**src/rtl/hazard_ctrl.sv**
```systemverilog
// Pipeline hazard controller for the 5-stage CPU: PC / IF/ID / ID/EX enables plus EX forwarding selects.
// Latency: enables are combinational from the current ID fields; fwd_a/fwd_b register on the edge the ID instruction enters EX.
// Backpressure: mem_busy freezes everything, a taken redirect flushes IF/ID and ID/EX, and a load-use hazard stalls exactly one cycle.
//
// Ports:
//   clk, rst                       pipeline clock, synchronous active-high reset
//   id_valid/id_rs/id_rt           ID instruction presence and source register fields
//   id_use_rs/id_use_rt            which of those sources the ID instruction actually reads
//   id_dst/id_regwr/id_mem2reg     ID write target, register-write flag and load flag
//   ex_redirect, mem_busy          taken branch/jump resolved in EX; data memory not ready
//   pc_en, ifid_en, ifid_flush,
//   idex_bubble                    pipeline register controls
//   fwd_a, fwd_b                   EX operand selects (00 regfile, 01 MEM ALU result, 10 WB data)
//   stall_cnt, flush_cnt           saturating load-use stall and redirect counters
module hazard_ctrl #(
  parameter int REG_W = 5,
  parameter int CNT_W = 16
) (
  input  logic             clk,
  input  logic             rst,
  input  logic             id_valid,
  input  logic [REG_W-1:0] id_rs,
  input  logic [REG_W-1:0] id_rt,
  input  logic             id_use_rs,
  input  logic             id_use_rt,
  input  logic [REG_W-1:0] id_dst,
  input  logic             id_regwr,
  input  logic             id_mem2reg,
  input  logic             ex_redirect,
  input  logic             mem_busy,
  output logic             pc_en,
  output logic             ifid_en,
  output logic             ifid_flush,
  output logic             idex_bubble,
  output logic [1:0]       fwd_a,
  output logic [1:0]       fwd_b,
  output logic [CNT_W-1:0] stall_cnt,
  output logic [CNT_W-1:0] flush_cnt
);

  typedef struct packed {
    logic             valid;
    logic [REG_W-1:0] dst;
    logic             regwr;
    logic             mem2reg;
  } slot_t;

  slot_t            ex_q, ex_d, mem_q, mem_d, wb_q, wb_d;
  logic [1:0]       fwd_a_q, fwd_a_d, fwd_b_q, fwd_b_d;
  logic [CNT_W-1:0] stall_cnt_q, stall_cnt_d, flush_cnt_q, flush_cnt_d;
  logic             lu;

  // A slot produces a value for src only if it really writes a nonzero register.
  function automatic logic hits(input slot_t s, input logic [REG_W-1:0] src, input logic use_src);
    return use_src && (src != '0) && s.valid && s.regwr && (s.dst == src);
  endfunction

  // Youngest producer wins. A load in EX cannot forward (its data is not ready
  // yet); that case is caught by the load-use stall instead.
  function automatic logic [1:0] fwd_sel(input slot_t ex, input slot_t mem,
                                         input logic [REG_W-1:0] src, input logic use_src);
    if (hits(ex, src, use_src) && !ex.mem2reg) return 2'b01;
    else if (hits(mem, src, use_src))          return 2'b10;
    else                                       return 2'b00;
  endfunction

  assign lu = id_valid && ex_q.mem2reg &&
              (hits(ex_q, id_rs, id_use_rs) || hits(ex_q, id_rt, id_use_rt));

  always_comb begin
    ex_d        = ex_q;
    mem_d       = mem_q;
    wb_d        = wb_q;
    fwd_a_d     = fwd_a_q;
    fwd_b_d     = fwd_b_q;
    stall_cnt_d = stall_cnt_q;
    flush_cnt_d = flush_cnt_q;
    pc_en       = 1'b1;
    ifid_en     = 1'b1;
    ifid_flush  = 1'b0;
    idex_bubble = 1'b0;

    if (rst) begin
      ex_d        = '0;
      mem_d       = '0;
      wb_d        = '0;
      fwd_a_d     = 2'b00;
      fwd_b_d     = 2'b00;
      stall_cnt_d = '0;
      flush_cnt_d = '0;
      pc_en       = 1'b0;
      ifid_en     = 1'b0;
      ifid_flush  = 1'b1;
      idex_bubble = 1'b1;
    end else if (mem_busy) begin
      pc_en   = 1'b0;
      ifid_en = 1'b0;
    end else if (ex_redirect) begin
      // The redirecting instruction itself still retires, so older slots advance.
      ifid_flush  = 1'b1;
      idex_bubble = 1'b1;
      ex_d        = '0;
      mem_d       = ex_q;
      wb_d        = mem_q;
      fwd_a_d     = 2'b00;
      fwd_b_d     = 2'b00;
      if (flush_cnt_q != {CNT_W{1'b1}}) flush_cnt_d = flush_cnt_q + CNT_W'(1);
    end else if (lu) begin
      pc_en       = 1'b0;
      ifid_en     = 1'b0;
      idex_bubble = 1'b1;
      ex_d        = '0;
      mem_d       = ex_q;
      wb_d        = mem_q;
      fwd_a_d     = 2'b00;
      fwd_b_d     = 2'b00;
      if (stall_cnt_q != {CNT_W{1'b1}}) stall_cnt_d = stall_cnt_q + CNT_W'(1);
    end else begin
      ex_d.valid   = id_valid;
      ex_d.dst     = id_dst;
      ex_d.regwr   = id_regwr;
      ex_d.mem2reg = id_mem2reg;
      mem_d        = ex_q;
      wb_d         = mem_q;
      fwd_a_d      = fwd_sel(ex_q, mem_q, id_rs, id_use_rs);
      fwd_b_d      = fwd_sel(ex_q, mem_q, id_rt, id_use_rt);
    end
  end

  always_ff @(posedge clk) begin
    ex_q        <= ex_d;
    mem_q       <= mem_d;
    wb_q        <= wb_d;
    fwd_a_q     <= fwd_a_d;
    fwd_b_q     <= fwd_b_d;
    stall_cnt_q <= stall_cnt_d;
    flush_cnt_q <= flush_cnt_d;
  end

  assign fwd_a     = fwd_a_q;
  assign fwd_b     = fwd_b_q;
  assign stall_cnt = stall_cnt_q;
  assign flush_cnt = flush_cnt_q;

endmodule

```
**config.mk**
```make
export PLATFORM = ihp-sg13g2
export DESIGN_NAME = hazard_ctrl
export DESIGN_NICKNAME = d
export VERILOG_FILES = /design/src/rtl/hazard_ctrl.sv
export SDC_FILE = /design/constraint.sdc
export NUM_CORES = 1
export LEC_CHECK = 0
export ABC_AREA = 0
export BUFFER_PORTS_ARGS = -buffer_cell sg13g2_buf_1
export CAP_MARGIN = 25
export CORE_MARGIN = 24
export CORE_UTILIZATION = 35
export DETAILED_ROUTE_END_ITERATION = 8
export SYNTH_ARGS = -nofsm -noshare
export SYNTH_HDL_FRONTEND = slang
export SYNTH_SLANG_ARGS = --single-unit
```
**constraint.sdc**
```tcl
create_clock -name clk -period 1.3 [get_ports clk]
set_input_delay 0 -clock clk [delete_from_list [all_inputs] [get_ports clk]]
set_output_delay 0 -clock clk [all_outputs]
set_load 0.01 [all_outputs]
```
==> results of run 1 <==
==> stage by stage <==
step	utilization (%)	setup TNS, ns	setup slack (ns)
3_3_place_gp	43.0	0	0.0276
4_1_cts	45.8	-0.0728	-0.0380
5_1_grt	46.8	-3.06	-0.156
6_report	46.8	-1.09	-0.0708
2_1_floorplan	-	0	0.0974
3_5_place_dp	43.0	-0.0210	-0.0131
==> critical path, stage by stage, from the launching register on <==
cell	delay, ns
dfrbpq_2	0.21
or2_1	0.12
a221oi_1	0.19
a22oi_1	0.12
buf_4	0.10
buf_1	0.08
buf_8	0.09
o21ai_1	0.15
buf_8	0.13
o21ai_1	0.06
==> cell type report <==
cell class	count	area share, %
multi-input cells	256	38.1
flip-flops and latches	51	35.8
repair buffers	131	17.0
tie cells	51	5.28
clock buffers	9	1.86
inverters	21	1.63
clock inverters	5	0.388
==> layer usage <==
layer	global-route usage [%]	wire length, um	up-vias
Metal3	7.30	4550	71
Metal5	0	0	-
Metal2	14.7	6510	1250
Metal4	0.0923	484	0
Metal1	-	-	1545
==> what timing repair did <==
item | in CTS | in global routing
gates resized for setup | 13 | 19
endpoints found under the hold margin | 10 | 0
hold buffers | 10 | 0
cloned | 0 | 0
setup endpoints to repair | 14 | 39
setup buffers | 4 | 7
pin swaps | 5 | 13
==> sequential cells by signal, summed over array words and instances, names as in the netlist <==
signal	flops
flush_cnt	16
stall_cnt	16
ex_q	8
mem_q	7
fwd_a	2
fwd_b	2
==> cell usage after synthesis (8+ instances only) <==
cell,n
inv_1,21
o21ai_1,30
xor2_1,14
nand2_1,32
dfrbpq_1,51
or3_1,10
nor3_1,14
xnor2_1,9
buf_1,11
nand3_1,17
nor2b_1,10
nor2_1,24
nand4_1,16
a21oi_1,27
nand2b_1,8
==> worst min-delay path by stage <==
stage               startpoint           end  depth (start not counted)  slack (ns)
finish                     rst  flush_cnt[6]                          2        0.02
global route               rst  flush_cnt[5]                          2        0.03
CTS                        rst  flush_cnt[6]                          2        0.02
detailed placement  id_mem2reg       ex_q[0]                          3        0.18
global placement    id_mem2reg       ex_q[0]                          3        0.17
floorplan            id_dst[0]       ex_q[2]                          2        0.11
==> kinds of logic (layout without fill, tap and decap cells) <==
| kind of cell | after synthesis | count (layout) | share of synthesized area, % |
|---|---|---|---|
| and+or+nand+nor | 164 | 164 | 28.9 |
| xor gates and xnor gates | 23 | 23 | 6.20 |
| buffers and inverters | 38 | 166 | 5.19 |
| other | 1 | 51 | 0.135 |
| DFF | 51 | 51 | 46.4 |
| AOI/OAI and AO/OA | 62 | 62 | 10.9 |
| muxes | 7 | 7 | 2.36 |
==> report_power, final <==
group          internal [W]  switching, W  total [W]
registers           0.00214     0.0000106    0.00215
clock network      0.000267      0.000343   0.000610
logic             0.0000852      0.000114   0.000199
==> results.json, run 1 <==
{
  "status": "finished with violations",
  "violations": "setup timing",
  "crit_required_ns": 1.41,
  "vias": 2866,
  "path_max_fanout": 8,
  "ant_nets": 0,
  "maxCapViolCount": 0,
  "finalHoldViolations": 0,
  "fin_area_mm2": 0.00702,
  "cts_max_level": 3,
  "synth_top_area_share_pct": 46.4,
  "drt-initial-drc-count": 190,
  "fin_hold_ws_ns": 0.0223,
  "drv_fanout": 0,
  "nWellTaps": 0,
  "synth-warning-count": 1,
  "cp-startpoint": "ex_q[2]",
  "endpoint": "ex_q[6]",
  "slew_viol_final": 0,
  "min_path_type": "primary input to flop",
  "gr-total-overflow": 0,
  "diodes": 0,
  "rsz0062_at_grt": "true",
  "reg2reg_to": "ex_q[6]",
  "layout_commonest_cell": "buf_1",
  "grt_max_degree": 9,
  "fp.coreArea_mm2": 0.0150,
  "gp_congestion": 0.508,
  "cts_made_buffers": 9,
  "die_w_um": 172,
  "worstSetupStartpointType": "flop",
  "ctsRootBufferMaster": "buf_4",
  "dpl-instance-area_mm2": 0.00643,
  "relSlewSlack_pct": 89.0,
  "finalSetupViolations": 26,
  "path_clk_slew_ns": 0.05,
  "seq_area_frac_synth_pct": 46.4,
  "yosys_most_used_dff": "dfrbpq_1",
  "setup_ws_ns": -0.0708,
  "r2r_slack_ns": -0.07,
  "max_freq_mhz": 729,
  "port-buffer-count": 63,
  "die_area_mm2": 0.0296,
  "clkLatencyLatePin_ns": 0.23,
  "ys_seq_elements": 51,
  "clk_path_buf_depth": 2,
  "ff2ff_path_depth": 9,
  "p_leak_nw": 525,
  "rr_startpoint": "ex_q[2]",
  "start_util_pct": 36.0,
  "grt_pass1_vias": 2779,
  "power_density_mw_per_mm2": 421,
  "fin_crit_sh_pct": 105,
  "crit_arrival_ns": 1.49,
  "antenna_found_initial": 0,
  "ys_types": 33,
  "ir_drop_uv": 5660,
  "worst_pin_slew_ns": 0.275,
  "synth_top_area_cell": "dfrbpq_1",
  "drc": 0,
  "io_pins": 64,
  "grt.total_usage_pct": 5.30,
  "fill_cells": 901,
  "place_inst": 489,
  "layout_common_cells": "buf_1 (106), tiehi (51), dfrbpq_1 (45)",
  "grt_pass1_wl_um": 17900,
  "yosys-top-cells-area": "dfrbpq_1 (46%), o21ai_1 (5.1%), a21oi_1 (4.5%)",
  "clock-sinks": 51,
  "final_nets": 545,
  "multiInputGateArea_mm2": 0.00267,
  "criticalPathCategory": "flop to flop",
  "syn_inst": 346,
  "endpoint_kind": "flop",
  "wirelength_um": 11500,
  "vias_per_cell": 5.47,
  "die_y_um": 172,
  "instances_no_fill": 524,
  "area_delta_synth_final_pct": 30.2,
  "cts_tree": "done",
  "skew_ns": 0.00681,
  "drive_gt1_share_pct": 9.16,
  "wire_per_inst_um": 22.0,
  "avgSynthCellArea_um2": 15.6,
  "place_hpwl_um": 9110,
  "register_area_mm2": 0.00251,
  "fin_crit_ns": 1.37,
  "finalPower_w": 0.00296,
  "dr.pass1.iters": 4,
  "syn_area_mm2": 0.00539,
  "row_count": 32
}
No activity file was read; power rests on OpenSTA's default activity.
==> run 2, diff against run 1 <==
--- a/config.mk
+++ b/config.mk
@@ -14,3 +14,4 @@
 export SYNTH_ARGS = -nofsm -noshare
 export SYNTH_HDL_FRONTEND = slang
 export SYNTH_SLANG_ARGS = --single-unit
+export TNS_END_PERCENT = 50
==> constraint.sdc (replaced) <==
create_clock -name clk -period 1.6 [get_ports clk]
set_input_delay 0 -clock clk [delete_from_list [all_inputs] [get_ports clk]]
set_output_delay 0 -clock clk [all_outputs]
set_load 0.01 [all_outputs]
==> run 2 against run 1 <==
Compared with the run above: the run now ends clean; clock skew fell by 0.0035 ns; global-route usage is 0.13 points lower; via count is 7.6% lower; combinational power fell by 29%; worst hold slack worse by 0.0087 ns; sequential power is 19% lower; worst setup slack gained 0.22 ns; flip-flop and latch count is the same; utilization fell by 3.1 points; non-clock buffer count decreased by 36; critical endpoint is now stall_cnt[15].
==> results.json, run 2 (same netlist as run 1, synthesis figures left out) <==
{
  "cts_max_level": 3,
  "drv_fanout": 0,
  "instances_no_fill": 488,
  "ctsRootBufferMaster": "buf_4",
  "place_hpwl_um": 8760,
  "rsz0062_at_grt": "false",
  "cts_tree": "done",
  "port-buffer-count": 63,
  "cp-startpoint": "ex_q[2]",
  "ir_drop_uv": 9470,
  "die_area_mm2": 0.0296,
  "grt_pass1_vias": 2659,
  "fin_area_mm2": 0.00655,
  "fin_hold_ws_ns": 0.0137,
  "worstSetupStartpointType": "flop",
  "criticalPathCategory": "flop to flop",
  "crit_required_ns": 1.72,
  "layout_commonest_cell": "buf_1",
  "clkLatencyLatePin_ns": 0.23,
  "drc": 0,
  "area_delta_synth_final_pct": 21.6,
  "path_max_fanout": 8,
  "r2r_slack_ns": 0.15,
  "wire_per_inst_um": 22.5,
  "nWellTaps": 0,
  "finalPower_w": 0.00239,
  "diodes": 0,
  "vias_per_cell": 5.43,
  "endpoint_kind": "flop",
  "dr.pass1.iters": 4,
  "maxCapViolCount": 0,
  "clock-sinks": 51,
  "slew_viol_final": 0,
  "cts_made_buffers": 9,
  "row_count": 32,
  "max_freq_mhz": 689,
  "fp.coreArea_mm2": 0.0150,
  "die_w_um": 172,
  "final_nets": 509,
  "place_inst": 462,
  "endpoint": "stall_cnt[15]",
  "ff2ff_path_depth": 8,
  "grt_pass1_wl_um": 17300,
  "skew_ns": 0.00329,
  "start_util_pct": 36.0,
  "relSlewSlack_pct": 88.4,
  "drt-initial-drc-count": 86,
  "layout_common_cells": "buf_1 (83), dfrbpq_1 (51), tiehi (51)",
  "gp_congestion": 0.487,
  "grt.total_usage_pct": 5.16,
  "status": "finished clean",
  "die_y_um": 172,
  "gr-total-overflow": 0,
  "p_leak_nw": 544,
  "fin_crit_sh_pct": 90.8,
  "power_density_mw_per_mm2": 365,
  "dpl-instance-area_mm2": 0.00620,
  "tns_ns": 0,
  "grt_max_degree": 9,
  "fin_crit_ns": 1.45,
  "finalSetupViolations": 0,
  "path_clk_slew_ns": 0.05,
  "io_pins": 64,
  "worst_pin_slew_ns": 0.290,
  "min_path_type": "primary input to flop",
  "rr_startpoint": "ex_q[2]",
  "reg2reg_to": "stall_cnt[15]",
  "drive_gt1_share_pct": 4.30,
  "clk_path_buf_depth": 2,
  "vias": 2649,
  "wirelength_um": 11000,
  "ant_nets": 0,
  "finalHoldViolations": 0,
  "crit_arrival_ns": 1.57,
  "antenna_found_initial": 0
}
==> run 2: metal layers <==
metal	GRT usage (%)	vias to the layer above	wire (um)
Metal1	-	1474	-
Metal2	13.9	1143	6370
Metal3	7.41	32	4390
Metal4	0.138	0	236
Metal5	0	-	0
==> run 2: layout make-up <==
| type | instances | area (um^2) |
|---|---|---|
| inverters | 21 | 114 |
| clock buffers | 9 | 131 |
| clock inverters | 5 | 27.2 |
| repair buffers | 95 | 789 |
| multi-input cells | 256 | 2620 |
| fillers | 946 | 8430 |
| tie cells | 51 | 370 |
| flip-flops and latches | 51 | 2500 |
==> run 2: how the worst min path moves through the flow <==
stage                     cells past startpoint       from       end  slack (ns)
after detailed placement                      3  id_dst[2]   ex_q[4]        0.18
after global placement                        3  id_dst[4]   ex_q[6]        0.17
after CTS                                     2        rst  mem_q[3]       0.007
final                                         2        rst  mem_q[6]        0.01
after global routing                          2        rst  mem_q[6]        0.01
after floorplan                               2  id_dst[0]   ex_q[2]        0.11
==> run 2: repair_timing <==
action | CTS | global route
setup buffers | 1 | 1
endpoints found under the setup margin | 2 | 13
hold endpoints to repair | 10 | 0
hold buffers | 10 | 0
gates resized for setup | 0 | 2
pin swaps | 1 | 1
==> run 2: critical path: stages (launching register included) <==
cell and delay (ns):
dfrbpq_1 0.25, or2_1 0.14, a221oi_1 0.20, a22oi_1 0.16, buf_1 0.17, buf_4 0.13, buf_1 0.09, o21ai_1 0.10
and2_1 0.10
==> run 2: power by group <==
part	internal, W	switching (W)
logic	0.0000594	0.0000830
registers	0.00173	0.0000112
clock network	0.000217	0.000286
total	0.00201	0.000380
==> run 2: metrics by stage <==
stage / utilization (%) / setup slack (ns)
after global placement: 41.4 / 0.203
after global routing: 43.7 / 0.00647
after CTS: 43.6 / 0.132
after detailed placement: 41.4 / 0.149
after floorplan: - / 0.397
final: 43.7 / 0.148
==> run 3, diff against run 2 <==
--- a/config.mk
+++ b/config.mk
@@ -6,11 +6,14 @@
 export NUM_CORES = 1
 export LEC_CHECK = 0
 export ABC_AREA = 0
+export ABC_CLOCK_PERIOD_IN_PS = 1600
 export BUFFER_PORTS_ARGS = -buffer_cell sg13g2_buf_1
 export CAP_MARGIN = 25
 export CORE_MARGIN = 24
 export CORE_UTILIZATION = 35
+export CTS_BUF_LIST = sg13g2_buf_8 sg13g2_buf_16
 export DETAILED_ROUTE_END_ITERATION = 8
+export SETUP_SLACK_MARGIN = 0.4
 export SYNTH_ARGS = -nofsm -noshare
 export SYNTH_HDL_FRONTEND = slang
 export SYNTH_SLANG_ARGS = --single-unit
==> run 3 against run 2 <==
Compared with the run above: global-route usage increased by 0.50 points; register-to-register slack got worse by 0.06 ns; cell count increased by 11%; clock power increased by 48%; flip-flop and latch count unchanged; routed wire length increased by 13%; sequential power about the same; critical path depth increased by 5; combinational power increased by 20%; clock skew about the same; die area unchanged; critical path type unchanged; highest routed layer unchanged.
==> results.json, run 3 (same netlist as run 1, synthesis figures left out) <==
{
  "diodes": 0,
  "fin_hold_ws_ns": 0.0101,
  "drc": 0,
  "fin_util_pct": 48.1,
  "finalHoldViolations": 0,
  "vias_per_cell": 5.59,
  "area_delta_synth_final_pct": 33.6,
  "route.metal4.wl_um": 917,
  "rsz0062_at_grt": "true",
  "final_nets": 565,
  "dr.pass1.iters": 4,
  "io_pins": 64,
  "maxUsedRoutingLayer": "Metal4",
  "nWellTaps": 0,
  "hp-start": "id_dst[2]",
  "slowest_delay_ns": 0.21,
  "drv_fanout": 0,
  "status": "finished clean",
  "gp_congestion": 0.502,
  "endpoint_kind": "flop",
  "wirelength_um": 12400,
  "gr-total-overflow": 0,
  "worst_pin_slew_ns": 0.286,
  "wire_per_inst_um": 22.8,
  "ctsRootBufferMaster": "buf_8",
  "maxCapViolCount": 0,
  "ir_drop_uv": 4590,
  "clkLatencyLatePin_ns": 0.17,
  "p_leak_nw": 512,
  "clk_path_buf_depth": 2,
  "relSlewSlack_pct": 88.6,
  "fin_crit_ns": 1.51,
  "die_area_mm2": 0.0296,
  "cts_made_buffers": 9,
  "power_density_mw_per_mm2": 371,
  "fill_cells": 913,
  "hold-path-endpoint": "ex_q[4]",
  "grt_pass1_vias": 2861,
  "cts_tree": "done",
  "cpMostUsedCell": "buf_1",
  "wl_metal3_um": 4770,
  "layout_common_cells": "buf_1 (126), tiehi (51), dfrbpq_1 (44)",
  "grt_pass1_wl_um": 18700,
  "rr_startpoint": "ex_q[2]",
  "criticalPathCategory": "flop to flop",
  "finalPower_w": 0.00267,
  "max_freq_mhz": 661,
  "min_path_type": "primary input to flop",
  "die_w_um": 172,
  "worstSetupStartpointType": "flop",
  "grt_max_degree": 9,
  "crit_required_ns": 1.65,
  "place_hpwl_um": 8620,
  "crit_arrival_ns": 1.56,
  "skew_ns": 0.00299,
  "clock-sinks": 51,
  "die_y_um": 172,
  "fp.coreArea_mm2": 0.0150,
  "grt.total_usage_pct": 5.66,
  "vias": 3039,
  "row_count": 32,
  "ant_nets": 0,
  "wl_metal2_um": 6700,
  "start_util_pct": 36.0,
  "antenna_found_initial": 0,
  "path_max_fanout": 7,
  "reg2reg_to": "fwd_a[0]",
  "layout_commonest_cell": "buf_1",
  "min_delay_path_depth": 3,
  "ff2ff_path_depth": 13,
  "cp_slowest_cell": "dfrbpq_2",
  "path_cells": "or2_1, a221oi_1, buf_1, buf_1, buf_1, buf_1, buf_1, buf_1, buf_1, buf_1, buf_1, nand3_1, a21oi_1",
  "r2r_slack_ns": 0.09,
  "path_clk_slew_ns": 0.03,
  "fin_crit_sh_pct": 94.5,
  "drive_gt1_share_pct": 8.82,
  "slew_viol_final": 0,
  "drt-initial-drc-count": 226,
  "finalSetupViolations": 0,
  "cts_max_level": 3,
  "port-buffer-count": 63
}
[run 3: worst max path at each step]
stage | from | end | slack [ns]
after floorplan | flush_cnt[1] | flush_cnt[3] | 0.40
after global placement | ex_q[2] | stall_cnt[12] | 0.21
after detailed placement | ex_q[2] | stall_cnt[6] | 0.19
after CTS | ex_q[2] | idex_bubble | 0.26
after global routing | ex_q[2] | fwd_a[0] | -0.002
final | ex_q[2] | fwd_a[0] | 0.09
[run 3: power breakdown]
group	internal (W)	total [W]	switching, W
sequential	0.00174	0.00176	0.0000109
clock	0.000424	0.000746	0.000322
combinational	0.0000722	0.000171	0.0000984
[run 3: what timing repair did]
item / 4_1_cts / 5_1_grt
hold endpoints to repair: 6 / 0
hold buffers: 6 / 0
setup endpoints to repair: 42 / 42
pin swaps: 17 / 19
setup buffers: 49 / 11
resized for setup: 21 / 14
[run 3: final cells by class]
| cell class | count | area [um^2] | area share (%) |
|---|---|---|---|
| Sequential cell | 51 | 2510 | 34.9 |
| Clock inverter | 5 | 27.2 | 0.378 |
| Multi-Input combinational cell | 256 | 2650 | 36.8 |
| Clock buffer | 9 | 212 | 2.95 |
| Inverter | 21 | 114 | 1.59 |
| Tie cell | 51 | 370 | 5.14 |
| Timing Repair Buffer | 151 | 1320 | 18.3 |
[run 3: through the flow]
stage / TNS (ns) / cell area (um^2) / setup slack (ns) / std cells
after floorplan: 0 / 5750 / 0.397 / 396
after global placement: 0 / 6200 / 0.208 / 464
after detailed placement: 0 / 6200 / 0.188 / 464
after CTS: 0 / 7010 / 0.263 / 533
after global routing: -0.00172 / 7200 / -0.00172 / 544
final: 0 / 7200 / 0.0877 / 544
[run 3: layer usage]
layer   GRT usage, %  vias to the layer above
Metal1             -                     1584
Metal2          15.1                     1329
Metal3          7.75                      126
Metal4         0.738                        0
Metal5             0                        -
[run 3: critical path, delay by kind of cell, from the launching register on]
family | cells | cell delay [ns]
AOI/OAI and AO/OA | 2 | 0.29
buffers and inverters | 9 | 0.69
DFF | 1 | 0.21
and+or+nand+nor | 2 | 0.19
